## src/rtl/id_ex_pkg.sv

```systemverilog
// Shared definitions for the ID/EX pipeline boundary: datapath widths and
// the layout of the decoded control bundle used by decode and execute.
package id_ex_pkg;

  localparam int XLEN   = 32;
  localparam int CTRL_W = 8;
  localparam int REG_W  = 5;

  // Control bundle field positions
  localparam int CTRL_REGWRITE = 0;
  localparam int CTRL_MEMREAD  = 1;
  localparam int CTRL_MEMWRITE = 2;
  localparam int CTRL_BRANCH   = 3;
  localparam int CTRL_JUMP     = 4;
  localparam int CTRL_ALUSRC   = 5;
  localparam int CTRL_ALUOP_LO = 6;
  localparam int CTRL_ALUOP_HI = 7;

  localparam int MEMREAD_BIT = CTRL_MEMREAD;

  localparam logic [15:0] HAZARD_CNT_MAX = 16'hFFFF;

endpackage

```

## src/rtl/id_ex_if.sv

```systemverilog
// Decode-to-execute bundle: upstream decoded fields with register-file read
// data, and the registered execute-side payload with its handshake.
interface id_ex_if #(
  parameter int XLEN   = id_ex_pkg::XLEN,
  parameter int CTRL_W = id_ex_pkg::CTRL_W
);
  logic              in_valid;
  logic              in_ready;
  logic [4:0]        rs1;
  logic [4:0]        rs2;
  logic [4:0]        rd;
  logic [XLEN-1:0]   pc;
  logic [XLEN-1:0]   imm;
  logic [CTRL_W-1:0] ctrl;
  logic [XLEN-1:0]   rs1_value;
  logic [XLEN-1:0]   rs2_value;

  logic              out_valid;
  logic              out_ready;
  logic [XLEN-1:0]   ex_pc;
  logic [XLEN-1:0]   ex_imm;
  logic [XLEN-1:0]   ex_rs1_val;
  logic [XLEN-1:0]   ex_rs2_val;
  logic [4:0]        ex_rs1;
  logic [4:0]        ex_rs2;
  logic [4:0]        ex_rd;
  logic [CTRL_W-1:0] ex_ctrl;

  // The stage itself: consumes decode, produces execute payload
  modport slave (
    input  in_valid, rs1, rs2, rd, pc, imm, ctrl, rs1_value, rs2_value,
    output in_ready,
    output out_valid, ex_pc, ex_imm, ex_rs1_val, ex_rs2_val,
    output ex_rs1, ex_rs2, ex_rd, ex_ctrl,
    input  out_ready
  );

  modport master (
    output in_valid, rs1, rs2, rd, pc, imm, ctrl, rs1_value, rs2_value,
    input  in_ready,
    input  out_valid, ex_pc, ex_imm, ex_rs1_val, ex_rs2_val,
    input  ex_rs1, ex_rs2, ex_rd, ex_ctrl,
    output out_ready
  );

endinterface

```

## src/rtl/id_ex_bypass.sv

```systemverilog
// Operand select for one source register: x0 reads zero, a same-cycle
// write-back to the register wins over the stale register-file read.
module id_ex_bypass #(
  parameter int XLEN = id_ex_pkg::XLEN
) (
  input  logic [4:0]      rs,
  input  logic [XLEN-1:0] rf_value,
  input  logic            wb_we,
  input  logic [4:0]      wb_rd,
  input  logic [XLEN-1:0] wb_data,
  output logic [XLEN-1:0] value
);

  always_comb begin
    value = rf_value;
    if (rs == 5'd0) begin
      value = '0;
    end else if (wb_we && (wb_rd == rs)) begin
      value = wb_data;
    end
  end

endmodule

```

## src/rtl/id_ex_stage.sv

```systemverilog
// ID/EX pipeline register with write-back bypass, load-use stall insertion,
// flush, and a saturating count of load-use stall cycles.
module id_ex_stage #(
  parameter int XLEN   = id_ex_pkg::XLEN,
  parameter int CTRL_W = id_ex_pkg::CTRL_W
) (
  input  logic            CLK,
  input  logic            RSTn,
  id_ex_if.slave          bus,
  input  logic            wb_we,
  input  logic [4:0]      wb_rd,
  input  logic [XLEN-1:0] wb_data,
  input  logic            flush,
  output logic [15:0]     hazard_cnt
);
  import id_ex_pkg::*;

  logic [XLEN-1:0]   rs1_sel;
  logic [XLEN-1:0]   rs2_sel;
  logic              advance;
  logic              hazard;

  logic              out_valid_q;
  logic [XLEN-1:0]   ex_pc_q;
  logic [XLEN-1:0]   ex_imm_q;
  logic [XLEN-1:0]   ex_rs1_val_q;
  logic [XLEN-1:0]   ex_rs2_val_q;
  logic [4:0]        ex_rs1_q;
  logic [4:0]        ex_rs2_q;
  logic [4:0]        ex_rd_q;
  logic [CTRL_W-1:0] ex_ctrl_q;
  logic [15:0]       hazard_cnt_q;

  id_ex_bypass #(.XLEN(XLEN)) u_bypass_rs1 (
    .rs       (bus.rs1),
    .rf_value (bus.rs1_value),
    .wb_we    (wb_we),
    .wb_rd    (wb_rd),
    .wb_data  (wb_data),
    .value    (rs1_sel)
  );

  id_ex_bypass #(.XLEN(XLEN)) u_bypass_rs2 (
    .rs       (bus.rs2),
    .rf_value (bus.rs2_value),
    .wb_we    (wb_we),
    .wb_rd    (wb_rd),
    .wb_data  (wb_data),
    .value    (rs2_sel)
  );

  // A load sitting in EX cannot forward to the instruction right behind it;
  // the bubble inserted here drops out_valid, so the stall lasts one cycle.
  assign advance = !out_valid_q || bus.out_ready;
  assign hazard  = out_valid_q && ex_ctrl_q[MEMREAD_BIT] && (ex_rd_q != 5'd0) &&
                   bus.in_valid && ((ex_rd_q == bus.rs1) || (ex_rd_q == bus.rs2));

  assign bus.in_ready = flush || (advance && !hazard);

  always_ff @(posedge CLK or negedge RSTn) begin
    if (!RSTn) begin
      out_valid_q  <= 1'b0;
      ex_pc_q      <= '0;
      ex_imm_q     <= '0;
      ex_rs1_val_q <= '0;
      ex_rs2_val_q <= '0;
      ex_rs1_q     <= '0;
      ex_rs2_q     <= '0;
      ex_rd_q      <= '0;
      ex_ctrl_q    <= '0;
    end else if (flush) begin
      out_valid_q <= 1'b0;
    end else if (advance && hazard) begin
      out_valid_q <= 1'b0;
    end else if (advance && bus.in_valid) begin
      out_valid_q  <= 1'b1;
      ex_pc_q      <= bus.pc;
      ex_imm_q     <= bus.imm;
      ex_rs1_val_q <= rs1_sel;
      ex_rs2_val_q <= rs2_sel;
      ex_rs1_q     <= bus.rs1;
      ex_rs2_q     <= bus.rs2;
      ex_rd_q      <= bus.rd;
      ex_ctrl_q    <= bus.ctrl;
    end else if (advance) begin
      out_valid_q <= 1'b0;
    end
  end

  // Counts every stalled cycle, including ones where EX is also backpressured
  always_ff @(posedge CLK or negedge RSTn) begin
    if (!RSTn) begin
      hazard_cnt_q <= '0;
    end else if (hazard && !flush && (hazard_cnt_q != HAZARD_CNT_MAX)) begin
      hazard_cnt_q <= hazard_cnt_q + 16'd1;
    end
  end

  assign bus.out_valid  = out_valid_q;
  assign bus.ex_pc      = ex_pc_q;
  assign bus.ex_imm     = ex_imm_q;
  assign bus.ex_rs1_val = ex_rs1_val_q;
  assign bus.ex_rs2_val = ex_rs2_val_q;
  assign bus.ex_rs1     = ex_rs1_q;
  assign bus.ex_rs2     = ex_rs2_q;
  assign bus.ex_rd      = ex_rd_q;
  assign bus.ex_ctrl    = ex_ctrl_q;
  assign hazard_cnt     = hazard_cnt_q;

endmodule

```

## src/flat_wrapper.sv

```systemverilog
// flat-port wrapper written by rule: the top's interface ports become plain ports
module id_ex_stage_flat import id_ex_pkg::*;
#(
  parameter int XLEN   = id_ex_pkg::XLEN,
  parameter int CTRL_W = id_ex_pkg::CTRL_W
)
  (CLK, RSTn, wb_we, wb_rd, wb_data, flush, hazard_cnt, bus_in_valid, bus_rs1, bus_rs2, bus_rd, bus_pc, bus_imm, bus_ctrl, bus_rs1_value, bus_rs2_value, bus_in_ready, bus_out_valid, bus_ex_pc, bus_ex_imm, bus_ex_rs1_val, bus_ex_rs2_val, bus_ex_rs1, bus_ex_rs2, bus_ex_rd, bus_ex_ctrl, bus_out_ready);
  id_ex_if #(.XLEN(XLEN), .CTRL_W(CTRL_W)) bus_i ();
  input  logic CLK;
  input  logic RSTn;
  input  logic wb_we;
  input  logic [4:0] wb_rd;
  input  logic [XLEN-1:0] wb_data;
  input  logic flush;
  output logic [15:0] hazard_cnt;
  input wire logic [$bits(bus_i.in_valid)-1:0] bus_in_valid;
  input wire logic [$bits(bus_i.rs1)-1:0] bus_rs1;
  input wire logic [$bits(bus_i.rs2)-1:0] bus_rs2;
  input wire logic [$bits(bus_i.rd)-1:0] bus_rd;
  input wire logic [$bits(bus_i.pc)-1:0] bus_pc;
  input wire logic [$bits(bus_i.imm)-1:0] bus_imm;
  input wire logic [$bits(bus_i.ctrl)-1:0] bus_ctrl;
  input wire logic [$bits(bus_i.rs1_value)-1:0] bus_rs1_value;
  input wire logic [$bits(bus_i.rs2_value)-1:0] bus_rs2_value;
  output wire logic [$bits(bus_i.in_ready)-1:0] bus_in_ready;
  output wire logic [$bits(bus_i.out_valid)-1:0] bus_out_valid;
  output wire logic [$bits(bus_i.ex_pc)-1:0] bus_ex_pc;
  output wire logic [$bits(bus_i.ex_imm)-1:0] bus_ex_imm;
  output wire logic [$bits(bus_i.ex_rs1_val)-1:0] bus_ex_rs1_val;
  output wire logic [$bits(bus_i.ex_rs2_val)-1:0] bus_ex_rs2_val;
  output wire logic [$bits(bus_i.ex_rs1)-1:0] bus_ex_rs1;
  output wire logic [$bits(bus_i.ex_rs2)-1:0] bus_ex_rs2;
  output wire logic [$bits(bus_i.ex_rd)-1:0] bus_ex_rd;
  output wire logic [$bits(bus_i.ex_ctrl)-1:0] bus_ex_ctrl;
  input wire logic [$bits(bus_i.out_ready)-1:0] bus_out_ready;
  assign bus_i.in_valid = bus_in_valid;
  assign bus_i.rs1 = bus_rs1;
  assign bus_i.rs2 = bus_rs2;
  assign bus_i.rd = bus_rd;
  assign bus_i.pc = bus_pc;
  assign bus_i.imm = bus_imm;
  assign bus_i.ctrl = bus_ctrl;
  assign bus_i.rs1_value = bus_rs1_value;
  assign bus_i.rs2_value = bus_rs2_value;
  assign bus_in_ready = bus_i.in_ready;
  assign bus_out_valid = bus_i.out_valid;
  assign bus_ex_pc = bus_i.ex_pc;
  assign bus_ex_imm = bus_i.ex_imm;
  assign bus_ex_rs1_val = bus_i.ex_rs1_val;
  assign bus_ex_rs2_val = bus_i.ex_rs2_val;
  assign bus_ex_rs1 = bus_i.ex_rs1;
  assign bus_ex_rs2 = bus_i.ex_rs2;
  assign bus_ex_rd = bus_i.ex_rd;
  assign bus_ex_ctrl = bus_i.ex_ctrl;
  assign bus_i.out_ready = bus_out_ready;
  id_ex_stage #(.XLEN(XLEN), .CTRL_W(CTRL_W)) u_core (.CLK(CLK), .RSTn(RSTn), .bus(bus_i), .wb_we(wb_we), .wb_rd(wb_rd), .wb_data(wb_data), .flush(flush), .hazard_cnt(hazard_cnt));
endmodule
```

## config.mk

```make
export PLATFORM = ihp-sg13g2
export DESIGN_NAME = id_ex_stage_flat
export DESIGN_NICKNAME = d
export VERILOG_FILES = /design/src/rtl/id_ex_pkg.sv /design/src/rtl/id_ex_if.sv /design/src/rtl/id_ex_bypass.sv /design/src/rtl/id_ex_stage.sv /design/src/flat_wrapper.sv
export SDC_FILE = /design/constraint.sdc
export NUM_CORES = 1
export LEC_CHECK = 0
export ABC_CLOCK_PERIOD_IN_PS = 2970
export BUFFER_PORTS_ARGS = -buffer_cell sg13g2_buf_2
export CAP_MARGIN = 10
export CORE_MARGIN = 18
export CORE_UTILIZATION = 40
export CTS_CLUSTER_DIAMETER = 120
export DETAILED_ROUTE_END_ITERATION = 7
export PLACE_DENSITY_LB_ADDON = 0.1
export SLEW_MARGIN = 20
export SYNTH_ARGS = -nofsm -noshare
export SYNTH_HDL_FRONTEND = slang
export SYNTH_SLANG_ARGS = --single-unit
```

## constraint.sdc

```tcl
create_clock -name CLK -period 2.97 [get_ports CLK]
set_clock_uncertainty 0.15 [all_clocks]
set_input_delay 0.1485 -clock CLK [delete_from_list [all_inputs] [get_ports CLK]]
set_output_delay 0.1485 -clock CLK [all_outputs]
set_load 0.01 [all_outputs]
```

### Yosys cells after proc, flatten, opt, wreduce, memory -nomap -nowiden

Index checks and enable logic that the tools add are counted.

* register bits after elaboration: 168
* output and inout bits: 169
* logic and storage cells: 48

* $add $sub $neg: 1
* equality and inequality tests: 5
* muxes and demuxes: 8
* bitwise logic cells: 2
* reduce and logical (&&, ||, !) cells: 22

Operator list (count)
* 32-bit two-way mux: 4
* 5-bit == test: 4
* 16-bit by 1-bit adder with 16-bit output, second input constant: 1
* 16-bit inequality test, second input constant: 1
* 1-bit logical AND: 11
* 5-bit logical NOT: 2
* 5-bit nonzero test: 1
* 1-bit two-way mux: 4
* 4-bit nonzero test: 1
* 1-bit logical NOT: 3
* 1-bit logical OR: 3
* 3-bit AND reduction: 1
* 1-bit inverter: 2

### Depth between registers and ports, before layout

Gate-level depths: netlist (run 1).

* depth after elaboration: 7
* gate-level depth with buffers: 9

### By module

Synthesis (run 1) repeated with hierarchy kept, for this count alone.

* cell total of the unflattened synthesis: 674
* area total of the unflattened synthesis: 14852.6 µm²

Modules (own cells, without submodules)
* id_ex_stage: instances 1, cells each 426, area an instance 12573.8 µm², sequential area each 8230.1 µm²
* id_ex_bypass: instances 2, cells each 124, area an instance 1139.4 µm², sequential area each 0.0 µm²

### Worst setup path before layout (run 1)

No wires, ideal clock.

* path type: register to register
* start point: register u_core.ex_rd_q[0], in the netlist u_core.bus.ex_rd[0]
* end point: register u_core.ex_rs1_val_q[10], in the netlist u_core.bus.ex_rs1_val[10]
* library setup time: 0.122 ns
* data arrival time: 1.213 ns
* path slack: 1.485 ns
* cell stages (with the launch flop): 10
* buffers on the path: 3
* period minus slack after synthesis: 1.485 ns
* path through: dfrbpq_1 xor2_1 nor3_1 a22oi_1 or2_1 and4_1 buf_8 buf_16 buf_16 mux2_1

* cells in the longest elaborated chain, start to end: 7

Ends and longest elaborated chain
* start, declared: line id_ex_stage.sv:30 `logic [4:0] ex_rd_q;`
* start signal, assigned: line id_ex_stage.sv:83 `ex_rd_q <= bus.rd;`
* 5-bit nonzero test: line id_ex_stage.sv:55 `assign hazard = out_valid_q && ex_ctrl_q[MEMREAD_BIT] && (ex_rd_q != 5'd0) &&`
* 1-bit logical AND (2 in series): line id_ex_stage.sv:55
* 1-bit logical AND *: line id_ex_stage.sv:56 `bus.in_valid && ((ex_rd_q == bus.rs1) || (ex_rd_q == bus.rs2));`
* 1-bit logical AND *: line id_ex_stage.sv:73 `end else if (advance && hazard) begin`
* 1-bit inverter (no line) *
* 3-bit AND reduction (no line) *
* end signal, assigned: line id_ex_stage.sv:79 `ex_rs1_val_q <= rs1_sel;`
* end, declared: line id_ex_stage.sv:26 `logic [XLEN-1:0] ex_rs1_val_q;`

Mark *: on every way between the ends. The rest lies on a longest branch, timed or not.
A chain may end at the register's enable or synchronous reset.

### Final worst setup path (run 1)

* start point: input bus_rs1[3]
* end point: register u_core.ex_rs1_val_q[26], in the netlist u_core.bus.ex_rs1_val[26]

* cells in the longest elaborated chain, start to end: 6

Ends and longest elaborated chain
* start, declared: line flat_wrapper.sv:17 `input wire logic [$bits(bus_i.rs1)-1:0] bus_rs1;`
* 5-bit == test: line id_ex_stage.sv:56
* 1-bit logical OR: line id_ex_stage.sv:56
* 1-bit logical AND: line id_ex_stage.sv:56
* 1-bit logical AND: line id_ex_stage.sv:73
* 1-bit inverter (no line)
* 3-bit AND reduction (no line)

Parallel ways exist; a longest one is shown, timed or not.

==> flow_summary.yaml, run 1 <==
layout:
  antennaDiodeCount: 0
  fin_cells: 1315
  area_delta_synth_final_pct: 55.1
  fin_nets: 1503
  drive_above_1_share_pct: 31.8
sta:
  rsz0062_at_grt: "no"
  relSlewSlack_pct: 87.5
  worstMarginPinSlew_ns: 0.313
  setup_tns_ns: 0
  period_share_pct: 76.8
  min_period_ns: 2.28
  finalMaxSlewViolations: 0
  max_freq_ghz: 0.438
  final-hold-violation-count: 0
  drv_fanout: 1
  setup-violations-final: 0
  fin_ws_ns: 0.689
grt:
  grt.overflow.total: 0
  grtUsageTotal_pct: 10.2
  grt_first_pass_wirelength_mm: 59.1
  grt_max_degree: 17
  first_global_vias: 7843
  antenna_found_initial: 0
logic_synthesis:
  ys_types: 27
  syn_nets: 841
  synthCells: 647
  synth_top_area_share_pct: 56.6
  ys_warn_count: 1
  syn_avg_cell_area_um2: 22.5
  yosys.area.top_type: "dfrbpq_1"
  synthTopCellsByArea: "dfrbpq_1 (57%), mux2_1 (19%), nand2b_1 (4.2%), a21oi_1 (4.1%), nand2_1 (3.6%)"
  netlist_area_um2: 14500
  ys_ff_latch: 168
  seq_area_frac_synth_pct: 56.6
drt:
  drc: 0
  drt_wl_total_mm: 40.5
  drtPass1Iterations: 4
  dr.first_iter.drc_count: 321
  post_drt_wl_per_cell_um: 30.8
  viasPerCell: 5.44
  vias: 7150
  postRouteAntennaNets: 0
power_and_ir_drop:
  leakagePower_nw: 1060
  p_sw_share_pct: 18.5
  power_density_nw_per_um2: 312
  comb_power_share_pct: 15.3
  p_total_w: 0.00704
  p_switching_w: 0.00130
  ir_drop_mv: 5.62
  seq_power_share_pct: 51.4
  p_int_w: 0.00574
  p_clk_share_pct: 33.3
critical_path:
  crit_start: "bus_rs1[3]"
  path_class: "in -> reg"
  worstSetupEndpointType: "flop"
  crit_path_cell_trace: "dlygate4sd3_1 > buf_2 > xor2_1 > nor4_1 > and3_1 > buf_1 > buf_1 > buf_1 > nand2b_1 > a21oi_1 > dlygate4sd3_1 > mux2_1"
  endpoint: "u_core.bus.ex_rs1_val[26]$_DFFE_PN0P_"
  required_ns: 3.08
  r2r_end: "u_core.bus.ex_rs1_val[29]$_DFFE_PN0P_"
  r2r_cells: 9
  r2r-start: "u_core.bus.ex_rd[4]$_DFFE_PN0P_"
  cp_slowest_cell: "dlygate4sd3_1"
  crit_path_start_kind: "primary input"
  max_stage_delay_ns: 0.40
  r2r_setup_slack_ns: 0.76
  crit_arrival_ns: 2.39
  crit_top_cell: "buf_1"
  cp_max_fo: 8
place:
  io_buffers: 362
  gp_congestion: 0.593
  pre_cts_slack_ns: 0.781
  dp_cells: 1052
  hpwl_mm: 30.4
floorplanning:
  pin_count: 363
  num_tap_cells: 0
  die_x_um: 227
  rows: 50
  initial_utilization_pct: 40.5
  dieArea_um2: 51400
  core_um2: 35900
  die_y_um: 227
cts:
  cts_root_buf: "buf_8"
  clk_pin_slew_ns: 0.03
  cts_setup_buffers: 0
  clk_latency_ns: 0.38
  cts_tree: "done"
  cts.sinks: 168
  cts_resized: 0
  cts_made_buffers: 49
  ctsHoldBuffers: 206
  cts.path.max_buffers: 3
  h-tree-depth: 5
run_status:
  violations: "max-fanout violations"
  status: "complete, but fails checks"
run:
  cap_violations: 0
hold_path:
  hold_path.class: "in -> async"
==> synth_stat cells <==
cell,number
and4_1,4
nor3_1,5
a21o_1,2
mux2_1,153
nor4_1,10
nor3_2,1
and2_1,3
buf_4,1
and3_1,3
buf_1,10
a21oi_1,65
nand4_1,4
or2_1,3
nand2b_2,1
inv_1,2
nand3_1,4
buf_2,14
buf_16,10
nor2_1,2
nand2b_1,67
nand2_1,72
nor2b_1,2
xor2_1,25
buf_8,7
xnor2_1,8
dfrbpq_1,168
a22oi_1,1
==> sequential cells by signal, summed over array words and instances (netlist names) <==
register               cells
u_core.bus.ex_rs2_val     32
u_core.bus.ex_rs2          5
u_core.bus.ex_imm         32
u_core.bus.ex_rd           5
u_core.bus.ex_pc          32
u_core.hazard_cnt         16
u_core.bus.ex_rs1          5
u_core.bus.out_valid       1
u_core.bus.ex_ctrl         8
u_core.bus.ex_rs1_val     32
==> area by class of cell <==
class / instances / area (µm²)
multi-input cells: 435 / 5460
clock buffers: 49 / 1500
clock inverters: 8 / 43.5
flip-flops and latches: 168 / 8230
repair buffers: 653 / 7290
fillers: 1719 / 13400
inverters: 2 / 10.9
==> critical path, delay by kind of cell <==
kind            cells  cell delay [ns]
compound gates      1             0.06
simple gates        3             0.55
buf+inv             6             1.41
mux                 1             0.11
xor+xnor            1             0.11
==> power groups by stage <==
stage | sequential [W] | clock [W] | combinational [W]
global placement | 0.00364 | 0 | 0.000891
global route | 0.00365 | 0.00249 | 0.00115
floorplan | 0.00369 | 0 | 0.000346
finish | 0.00362 | 0.00235 | 0.00107
detailed placement | 0.00364 | 0 | 0.000892
CTS | 0.00362 | 0.00238 | 0.00107
==> cells by family (layout without fill, tap and decap cells) <==
logic type             after synthesis  in the layout  share of synthesized area (%)
AND/OR/NAND/NOR                    181            181                           10.9
flip-flops                         168            168                           56.6
multiplexers                       153            153                           19.1
AO/OA/AOI/OAI                       68             68                           4.31
buffers and inverters               44            712                           5.81
XOR/XNOR                            33             33                           3.30
==> metal layers <==
layer	vias up	global-route usage, %	routed length, µm
Metal1	3689	-	-
Metal4	2	0.0513	507
Metal2	3363	24.8	21300
Metal3	96	16.8	18700
Metal5	-	0	23
==> placed cells by master (no fill, tap or decap) <==
master	synthesis	final
nor2_1	2	2
nand2_1	72	72
buf_16	10	16
and3_1	3	3
buf_2	14	366
nor3_2	1	1
nand2b_1	67	67
xnor2_1	8	8
a21o_1	2	2
a21oi_1	65	65
nand4_1	4	4
inv_1	2	10
or2_1	3	3
xor2_1	25	25
dlygate4sd3_1	0	206
mux2_1	153	153
and2_1	3	3
dfrbpq_1	168	168
nand3_1	4	4
nor4_1	10	10
nor3_1	5	5
nand2b_2	1	1
buf_8	7	34
nor2b_1	2	2
buf_1	10	80
and4_1	4	4
a22oi_1	1	1
==> through the flow <==
stage | cell area, µm² | util (%) | hold slack [ns]
final | 22500 | 62.7 | 0.0685
after global routing | 22500 | 62.7 | 0.0637
after CTS | 22500 | 62.7 | 0.0501
after detailed placement | 17600 | 49.1 | 0.141
after global placement | 17600 | 49.1 | 0.129
after floorplan | 14500 | - | 0.0955
==> how the worst min path moves through the flow <==
| stage | from | to | slack [ns] | depth (start not counted) |
|---|---|---|---|---|
| floorplan | RSTn | u_core.bus.ex_ctrl[0]$_DFFE_PN0P_ | 0.1 | 0 |
| global placement | u_core.hazard_cnt[3]$_DFFE_PN0P_ | u_core.hazard_cnt[3]$_DFFE_PN0P_ | 0.13 | 1 |
| detailed placement | u_core.hazard_cnt[12]$_DFFE_PN0P_ | u_core.hazard_cnt[12]$_DFFE_PN0P_ | 0.14 | 1 |
| CTS | RSTn | u_core.bus.ex_rs2_val[3]$_DFFE_PN0P_ | 0.05 | 2 |
| global route | RSTn | u_core.bus.ex_imm[15]$_DFFE_PN0P_ | 0.06 | 2 |
| finish | RSTn | u_core.bus.ex_rs2_val[3]$_DFFE_PN0P_ | 0.07 | 2 |
Note: power is estimated with default switching activity, not from simulation.
==> run 2: changes to the inputs <==
ABC_AREA = 1   (was not set)
ABC_CLOCK_PERIOD_IN_PS = 2300   (was 2970)
clock period = 2.3 ns   (was 2.97 ns; I/O delays follow)
==> flow_summary.yaml, run 2 <==
logic_synthesis:
  ys_types: 27
  ys_top_cells_by_count: "dfrbpq_1 (168), mux2_1 (110), o21ai_1 (76), a21oi_1 (68), inv_1 (59)"
  ys_warn_count: 1
  synthTopCellsByArea: "dfrbpq_1 (58%), mux2_1 (14%), o21ai_1 (4.9%), a21oi_1 (4.3%), a21o_1 (2.9%)"
  syn_avg_cell_area_um2: 19.7
  yosys.area.top_type: "dfrbpq_1"
  synthCells: 723
  syn_nets: 917
  synth_top_area_share_pct: 57.9
  ys.flop_type: "dfrbpq_1"
  netlist_area_um2: 14200
  yosysMostFrequentCell: "dfrbpq_1"
  seq_area_frac_synth_pct: 57.9
  ys_ff_latch: 168
grt:
  antenna_found_initial: 0
  grt.overflow.total: 0
  grtUsageTotal_pct: 10.7
  gr-usage-metal4_pct: 0.450
  grt_first_pass_wirelength_mm: 61.8
  busiest_layer: "Metal2"
  metal2_usage_pct: 25.8
  first_global_vias: 8347
  grt_max_degree: 17
  use_metal3_pct: 17.7
hold_path:
  hold_end: "u_core.hazard_cnt[4]$_DFFE_PN0P_"
  hold_path.class: "in -> reg"
  hold_depth: 5
  min_from: "flush"
sta:
  setup-violations-final: 0
  max_freq_ghz: 0.469
  setup_tns_ns: 0
  rsz0062_at_grt: "no"
  final-hold-violation-count: 0
  finalMaxSlewViolations: 0
  period_share_pct: 92.8
  relSlewSlack_pct: 75.8
  min_period_ns: 2.13
  worstMarginPinSlew_ns: 0.606
  drv_fanout: 1
place:
  dp_cells: 1141
  gp_congestion: 0.599
  io_buffers: 362
  hpwl_mm: 30.5
critical_path:
  r2r_end: "u_core.hazard_cnt[10]$_DFFE_PN0P_"
  crit_path_start_kind: "primary input"
  crit_start: "bus_rs1[2]"
  r2r_setup_slack_ns: 0.25
  cp_max_fo: 8
  path_class: "in -> reg"
  r2r_cells: 11
  r2r-start: "u_core.hazard_cnt[1]$_DFFE_PN0P_"
  required_ns: 2.39
  worstSetupEndpointType: "flop"
  crit_arrival_ns: 2.22
floorplanning:
  initial_utilization_pct: 40.8
  die_y_um: 224
  rows: 49
  pin_count: 363
  num_tap_cells: 0
  core_um2: 34900
  die_x_um: 224
  dieArea_um2: 50400
layout:
  fin_nets: 1577
  layout_common_cells: "buf_2 (373), dlygate4sd3_1 (191), dfrbpq_1 (168), mux2_1 (110), buf_1 (92)"
  fillCellCount: 1636
  area_delta_synth_final_pct: 58.3
  antennaDiodeCount: 0
  drive_above_1_share_pct: 31.9
  final_common_cell: "buf_2"
  fin_cells: 1389
power_and_ir_drop:
  ir_drop_mv: 5.96
  power_density_nw_per_um2: 403
  leakagePower_nw: 995
  p_total_w: 0.00907
run:
  cap_violations: 0
drt:
  drc: 0
  drtPass1Iterations: 5
  vias: 7644
  viasPerCell: 5.50
  postRouteAntennaNets: 0
  post_drt_wl_per_cell_um: 29.9
  drt_wl_total_mm: 41.5
  dr.first_iter.drc_count: 334
cts:
  cts.sinks: 168
  cts_made_buffers: 49
  cts_tree: "done"
  cts_root_buf: "buf_8"
  cts_resized: 0
  clk_pin_slew_ns: 0.03
  cts.path.max_buffers: 3
  clk_latency_ns: 0.37
  h-tree-depth: 5
run_status:
  violations: "max-fanout violations"
  status: "complete, but fails checks"
[run 2: cell types whose count changed in the layout (fill, tap and decap cells not counted), sizes merged, moves of 18 or more]
cell,previous run,this run
mux2,153,110
nand2,72,54
a21o,2,32
buf,496,514
nor2,2,38
xor2,25,7
nand2b,68,3
o21ai,0,76
inv,10,67
[run 2: area by class of cell]
class                   instances  area, µm²  area share (%)
flip-flops and latches        168       8230            36.6
repair buffers                656       7170            31.9
multi-input cells             449       5220            23.2
clock buffers                  49       1500            6.69
inverters                      59        321            1.43
clock inverters                 8       43.5           0.194
[run 2: layer usage]
metal	routed length, µm	vias to the layer above
Metal1	-	3932
Metal2	21300	3581
Metal3	19100	129
Metal4	1090	2
Metal5	22	-
[run 2: where the power goes]
part / internal (W) / total (W) / switching [W]
Clock: 0.00207 / 0.00303 / 0.000960
Combinational: 0.000796 / 0.00139 / 0.000593
Sequential: 0.00448 / 0.00465 / 0.000170
[run 2: metrics by stage]
stage               util (%)  instance area [µm²]  hold WS (ns)  worst slack, ns
detailed placement      51.1                17800         0.137            0.264
global placement        51.1                17800         0.137            0.333
floorplan                  -                14200        0.0620            0.643
finish                  64.5                22500        0.0261            0.166
CTS                     64.5                22500       0.00732            0.182
global route            64.5                22500        0.0272           0.0155
[run 2: how the worst max path moves through the flow]
| stage | end | cells past startpoint |
|---|---|---|
| 6_report | u_core.bus.ex_rs1_val[5]$_DFFE_PN0P_ | 12 |
| 3_5_place_dp | u_core.hazard_cnt[1]$_DFFE_PN0P_ | 11 |
| 2_1_floorplan | u_core.bus.ex_imm[20]$_DFFE_PN0P_ | 10 |
| 4_1_cts | u_core.bus.ex_rs1_val[5]$_DFFE_PN0P_ | 13 |
| 3_3_place_gp | u_core.hazard_cnt[10]$_DFFE_PN0P_ | 11 |
| 5_1_grt | u_core.bus.ex_rs1_val[12]$_DFFE_PN0P_ | 12 |
[run 2: repair_timing]
| item | in CTS | in global routing |
|---|---|---|
| setup endpoints to repair | 0 | 0 |
| hold endpoints to repair | 153 | 0 |
| hold buffers | 191 | 0 |
| setup buffers | 0 | 0 |
[run 2: kinds of logic after synthesis]
family	synth area share (%)
compound gates	12.4
flops	57.9
simple gates	8.70
mux	14.0
buf+inv	5.35
xor+xnor	1.63
[run 2: critical path, stage by stage]
cell,delay (ns)
dlygate4sd3_1,0.36
buf_2,0.11
xnor2_1,0.11
nand4_1,0.13
nor3_1,0.15
buf_1,0.18
buf_1,0.22
buf_1,0.21
o21ai_1,0.09
a21o_1,0.11
dlygate4sd3_1,0.38
a21oi_1,0.06
==> run 3: changes to the inputs <==
SYNTH_HIERARCHICAL = 1   (was not set)
==> flow_summary.yaml, run 3 <==
floorplanning:
  dieArea_um2: 54000
  pin_count: 363
  rows: 51
  num_tap_cells: 0
  die_x_um: 232
  core_um2: 37800
  initial_utilization_pct: 40.8
  die_y_um: 232
sta:
  min_period_ns: 2.11
  relSlewSlack_pct: 82.9
  period_share_pct: 91.9
  setup_tns_ns: 0
  timing.hold.ws_ns: 0.0395
  finalMaxSlewViolations: 0
  worstMarginPinSlew_ns: 0.428
  drv_fanout: 1
  max_freq_ghz: 0.473
  rsz0062_at_grt: "no"
  setup-violations-final: 0
  final-hold-violation-count: 0
place:
  hpwl_mm: 32.9
  gp_congestion: 0.610
  io_buffers: 362
  place_area_um2: 19100
  dp_cells: 1270
layout:
  fin_nets: 1735
  area_delta_synth_final_pct: 57.0
  final_common_cell: "buf_2"
  drive_above_1_share_pct: 29.4
  fin_cells: 1547
  layout_common_cells: "buf_2 (373), dlygate4sd3_1 (220), dfrbpq_1 (168), mux2_1 (145), inv_1 (97)"
  fillCellCount: 1884
  final_area_um2: 24200
  antennaDiodeCount: 0
power_and_ir_drop:
  p_total_w: 0.00927
  p_clk_share_pct: 33.0
  seq_power_share_pct: 50.8
  p_sw_share_pct: 19.2
  leakagePower_nw: 1070
  ir_drop_mv: 7.25
  comb_power_share_pct: 16.2
  power_density_nw_per_um2: 383
  p_switching_w: 0.00178
  p_int_w: 0.00749
critical_path:
  r2r-start: "u_core/hazard_cnt[0]$_DFFE_PN0P_"
  r2r_cells: 11
  crit_arrival_ns: 2.21
  required_ns: 2.40
  path_class: "in -> reg"
  r2r_end: "u_core/hazard_cnt[4]$_DFFE_PN0P_"
  crit_path_start_kind: "primary input"
  worstSetupEndpointType: "flop"
  cp_max_fo: 8
  r2r_setup_slack_ns: 0.22
logic_synthesis:
  yosysMostFrequentCell: "dfrbpq_1"
  ys_ff_latch: 168
  ys_top_cells_by_count: "dfrbpq_1 (168), mux2_1 (145), nand2_1 (91), inv_1 (89), nand3_1 (87)"
  synthTopCellsByArea: "dfrbpq_1 (53%), mux2_1 (17%), nand3_1 (5.1%), nand2_1 (4.3%), nor2b_1 (4.2%)"
  ys_warn_count: 6
  synthCells: 856
  syn_avg_cell_area_um2: 18.0
  yosys.area.top_type: "dfrbpq_1"
  ys_types: 24
  ys.flop_type: "dfrbpq_1"
  netlist_area_um2: 15400
  syn_nets: 1050
  seq_area_frac_synth_pct: 53.4
  synth_top_area_share_pct: 53.4
cts:
  h-tree-depth: 5
  clk_pin_slew_ns: 0.03
  cts_tree: "done"
  cts.sinks: 168
  cts_resized: 0
  cts_root_buf: "buf_8"
  cts_made_buffers: 49
  cts_setup_buffers: 0
  cts.path.max_buffers: 3
  clk_latency_ns: 0.37
run_status:
  status: "complete, but fails checks"
  violations: "max-fanout violations"
run:
  cap_violations: 0
drt:
  viasPerCell: 5.21
  drtPass1Iterations: 4
  post_drt_wl_per_cell_um: 28.1
  drt_wl_total_mm: 43.5
  postRouteAntennaNets: 0
  vias: 8062
  drc: 0
  dr.first_iter.drc_count: 358
grt:
  grt_max_degree: 17
  grtUsageTotal_pct: 10.4
  grt_first_pass_wirelength_mm: 64.0
  first_global_vias: 8599
  grt.overflow.total: 0
  antenna_found_initial: 0
hold_path:
  hold_path.class: "in -> async"
run 3: changes by cell type in the layout (fill, tap and decap cells not counted), sizes merged, moves of 35 or more:
cell    delta
a21oi     -62
mux2      +35
nand2     +61
nand2b    +65
nand3     +68
nor2b     +66
o21ai     -64
run 3: how the worst max path moves through the flow:
stage / start / endpoint / slack [ns] / depth (start not counted)
floorplan: u_core/hazard_cnt[0]$_DFFE_PN0P_ / u_core/hazard_cnt[4]$_DFFE_PN0P_ / 0.47 / 12
global placement: u_core/hazard_cnt[0]$_DFFE_PN0P_ / u_core/hazard_cnt[4]$_DFFE_PN0P_ / 0.32 / 11
detailed placement: u_core/hazard_cnt[0]$_DFFE_PN0P_ / u_core/hazard_cnt[10]$_DFFE_PN0P_ / 0.24 / 11
CTS: bus_rs2[3] / u_core/bus.ex_rs2_val[16]$_DFFE_PN0P_ / 0.20 / 15
global route: bus_rs2[3] / u_core/bus.ex_rs2_val[16]$_DFFE_PN0P_ / 0.02 / 15
finish: bus_rs2[3] / u_core/bus.ex_rs2_val[16]$_DFFE_PN0P_ / 0.19 / 15
run 3: cell families after synthesis:
family / after synthesis / share of synthesized area (%)
compound gates: 20 / 1.20
xor+xnor: 16 / 1.51
buf+inv: 137 / 5.81
flops: 168 / 53.4
mux: 145 / 17.1
simple gates: 370 / 21.0
run 3: final cells by class:
cell class | instances | area (µm²) | share of cell area (%)
flip-flops and latches | 168 | 8230 | 34.0
repair buffers | 682 | 7650 | 31.6
inverters | 89 | 484 | 2.00
multi-input cells | 551 | 6290 | 26.0
clock inverters | 8 | 43.5 | 0.180
clock buffers | 49 | 1500 | 6.21
run 3: power by group through the flow:
stage | Combinational [W] | Sequential (W) | Clock (W)
6_report | 0.00150 | 0.00471 | 0.00306
5_1_grt | 0.00161 | 0.00475 | 0.00323
4_1_cts | 0.00150 | 0.00471 | 0.00311
3_5_place_dp | 0.00125 | 0.00473 | 0
3_3_place_gp | 0.00124 | 0.00473 | 0
2_1_floorplan | 0.000466 | 0.00479 | 0
run 3: metrics by stage:
stage,utilization [%],worst slack [ns]
after floorplan,-,0.466
after global placement,50.5,0.319
after detailed placement,50.5,0.239
after CTS,64.1,0.198
after global routing,64.1,0.0202
final,64.1,0.186
run 3: metal layers:
| layer | vias up | global-route usage, % | routed length (µm) |
|---|---|---|---|
| Metal3 | 100 | 16.5 | 19300 |
| Metal1 | 4262 | - | - |
| Metal2 | 3698 | 26.2 | 23700 |
| Metal4 | 2 | 0 | 560 |
| Metal5 | - | 0 | 3 |
run 3: timing repair:
| action | 4_1_cts | 5_1_grt |
|---|---|---|
| endpoints found under the hold margin | 160 | 0 |
| endpoints found under the setup margin | 0 | 0 |
| hold buffers | 220 | 0 |
run 3: critical path, stage by stage:
cell           delay [ns]
dlygate4sd3_1        0.37
buf_2                0.10
inv_1                0.06
nor2_1               0.04
nor2_1               0.07
nand2_1              0.06
nor2_2               0.17
buf_1                0.20
buf_1                0.19
buf_1                0.18
nand3_1              0.10
nand2_1              0.06
nor2b_1              0.04
dlygate4sd3_1        0.37
mux2_1               0.11
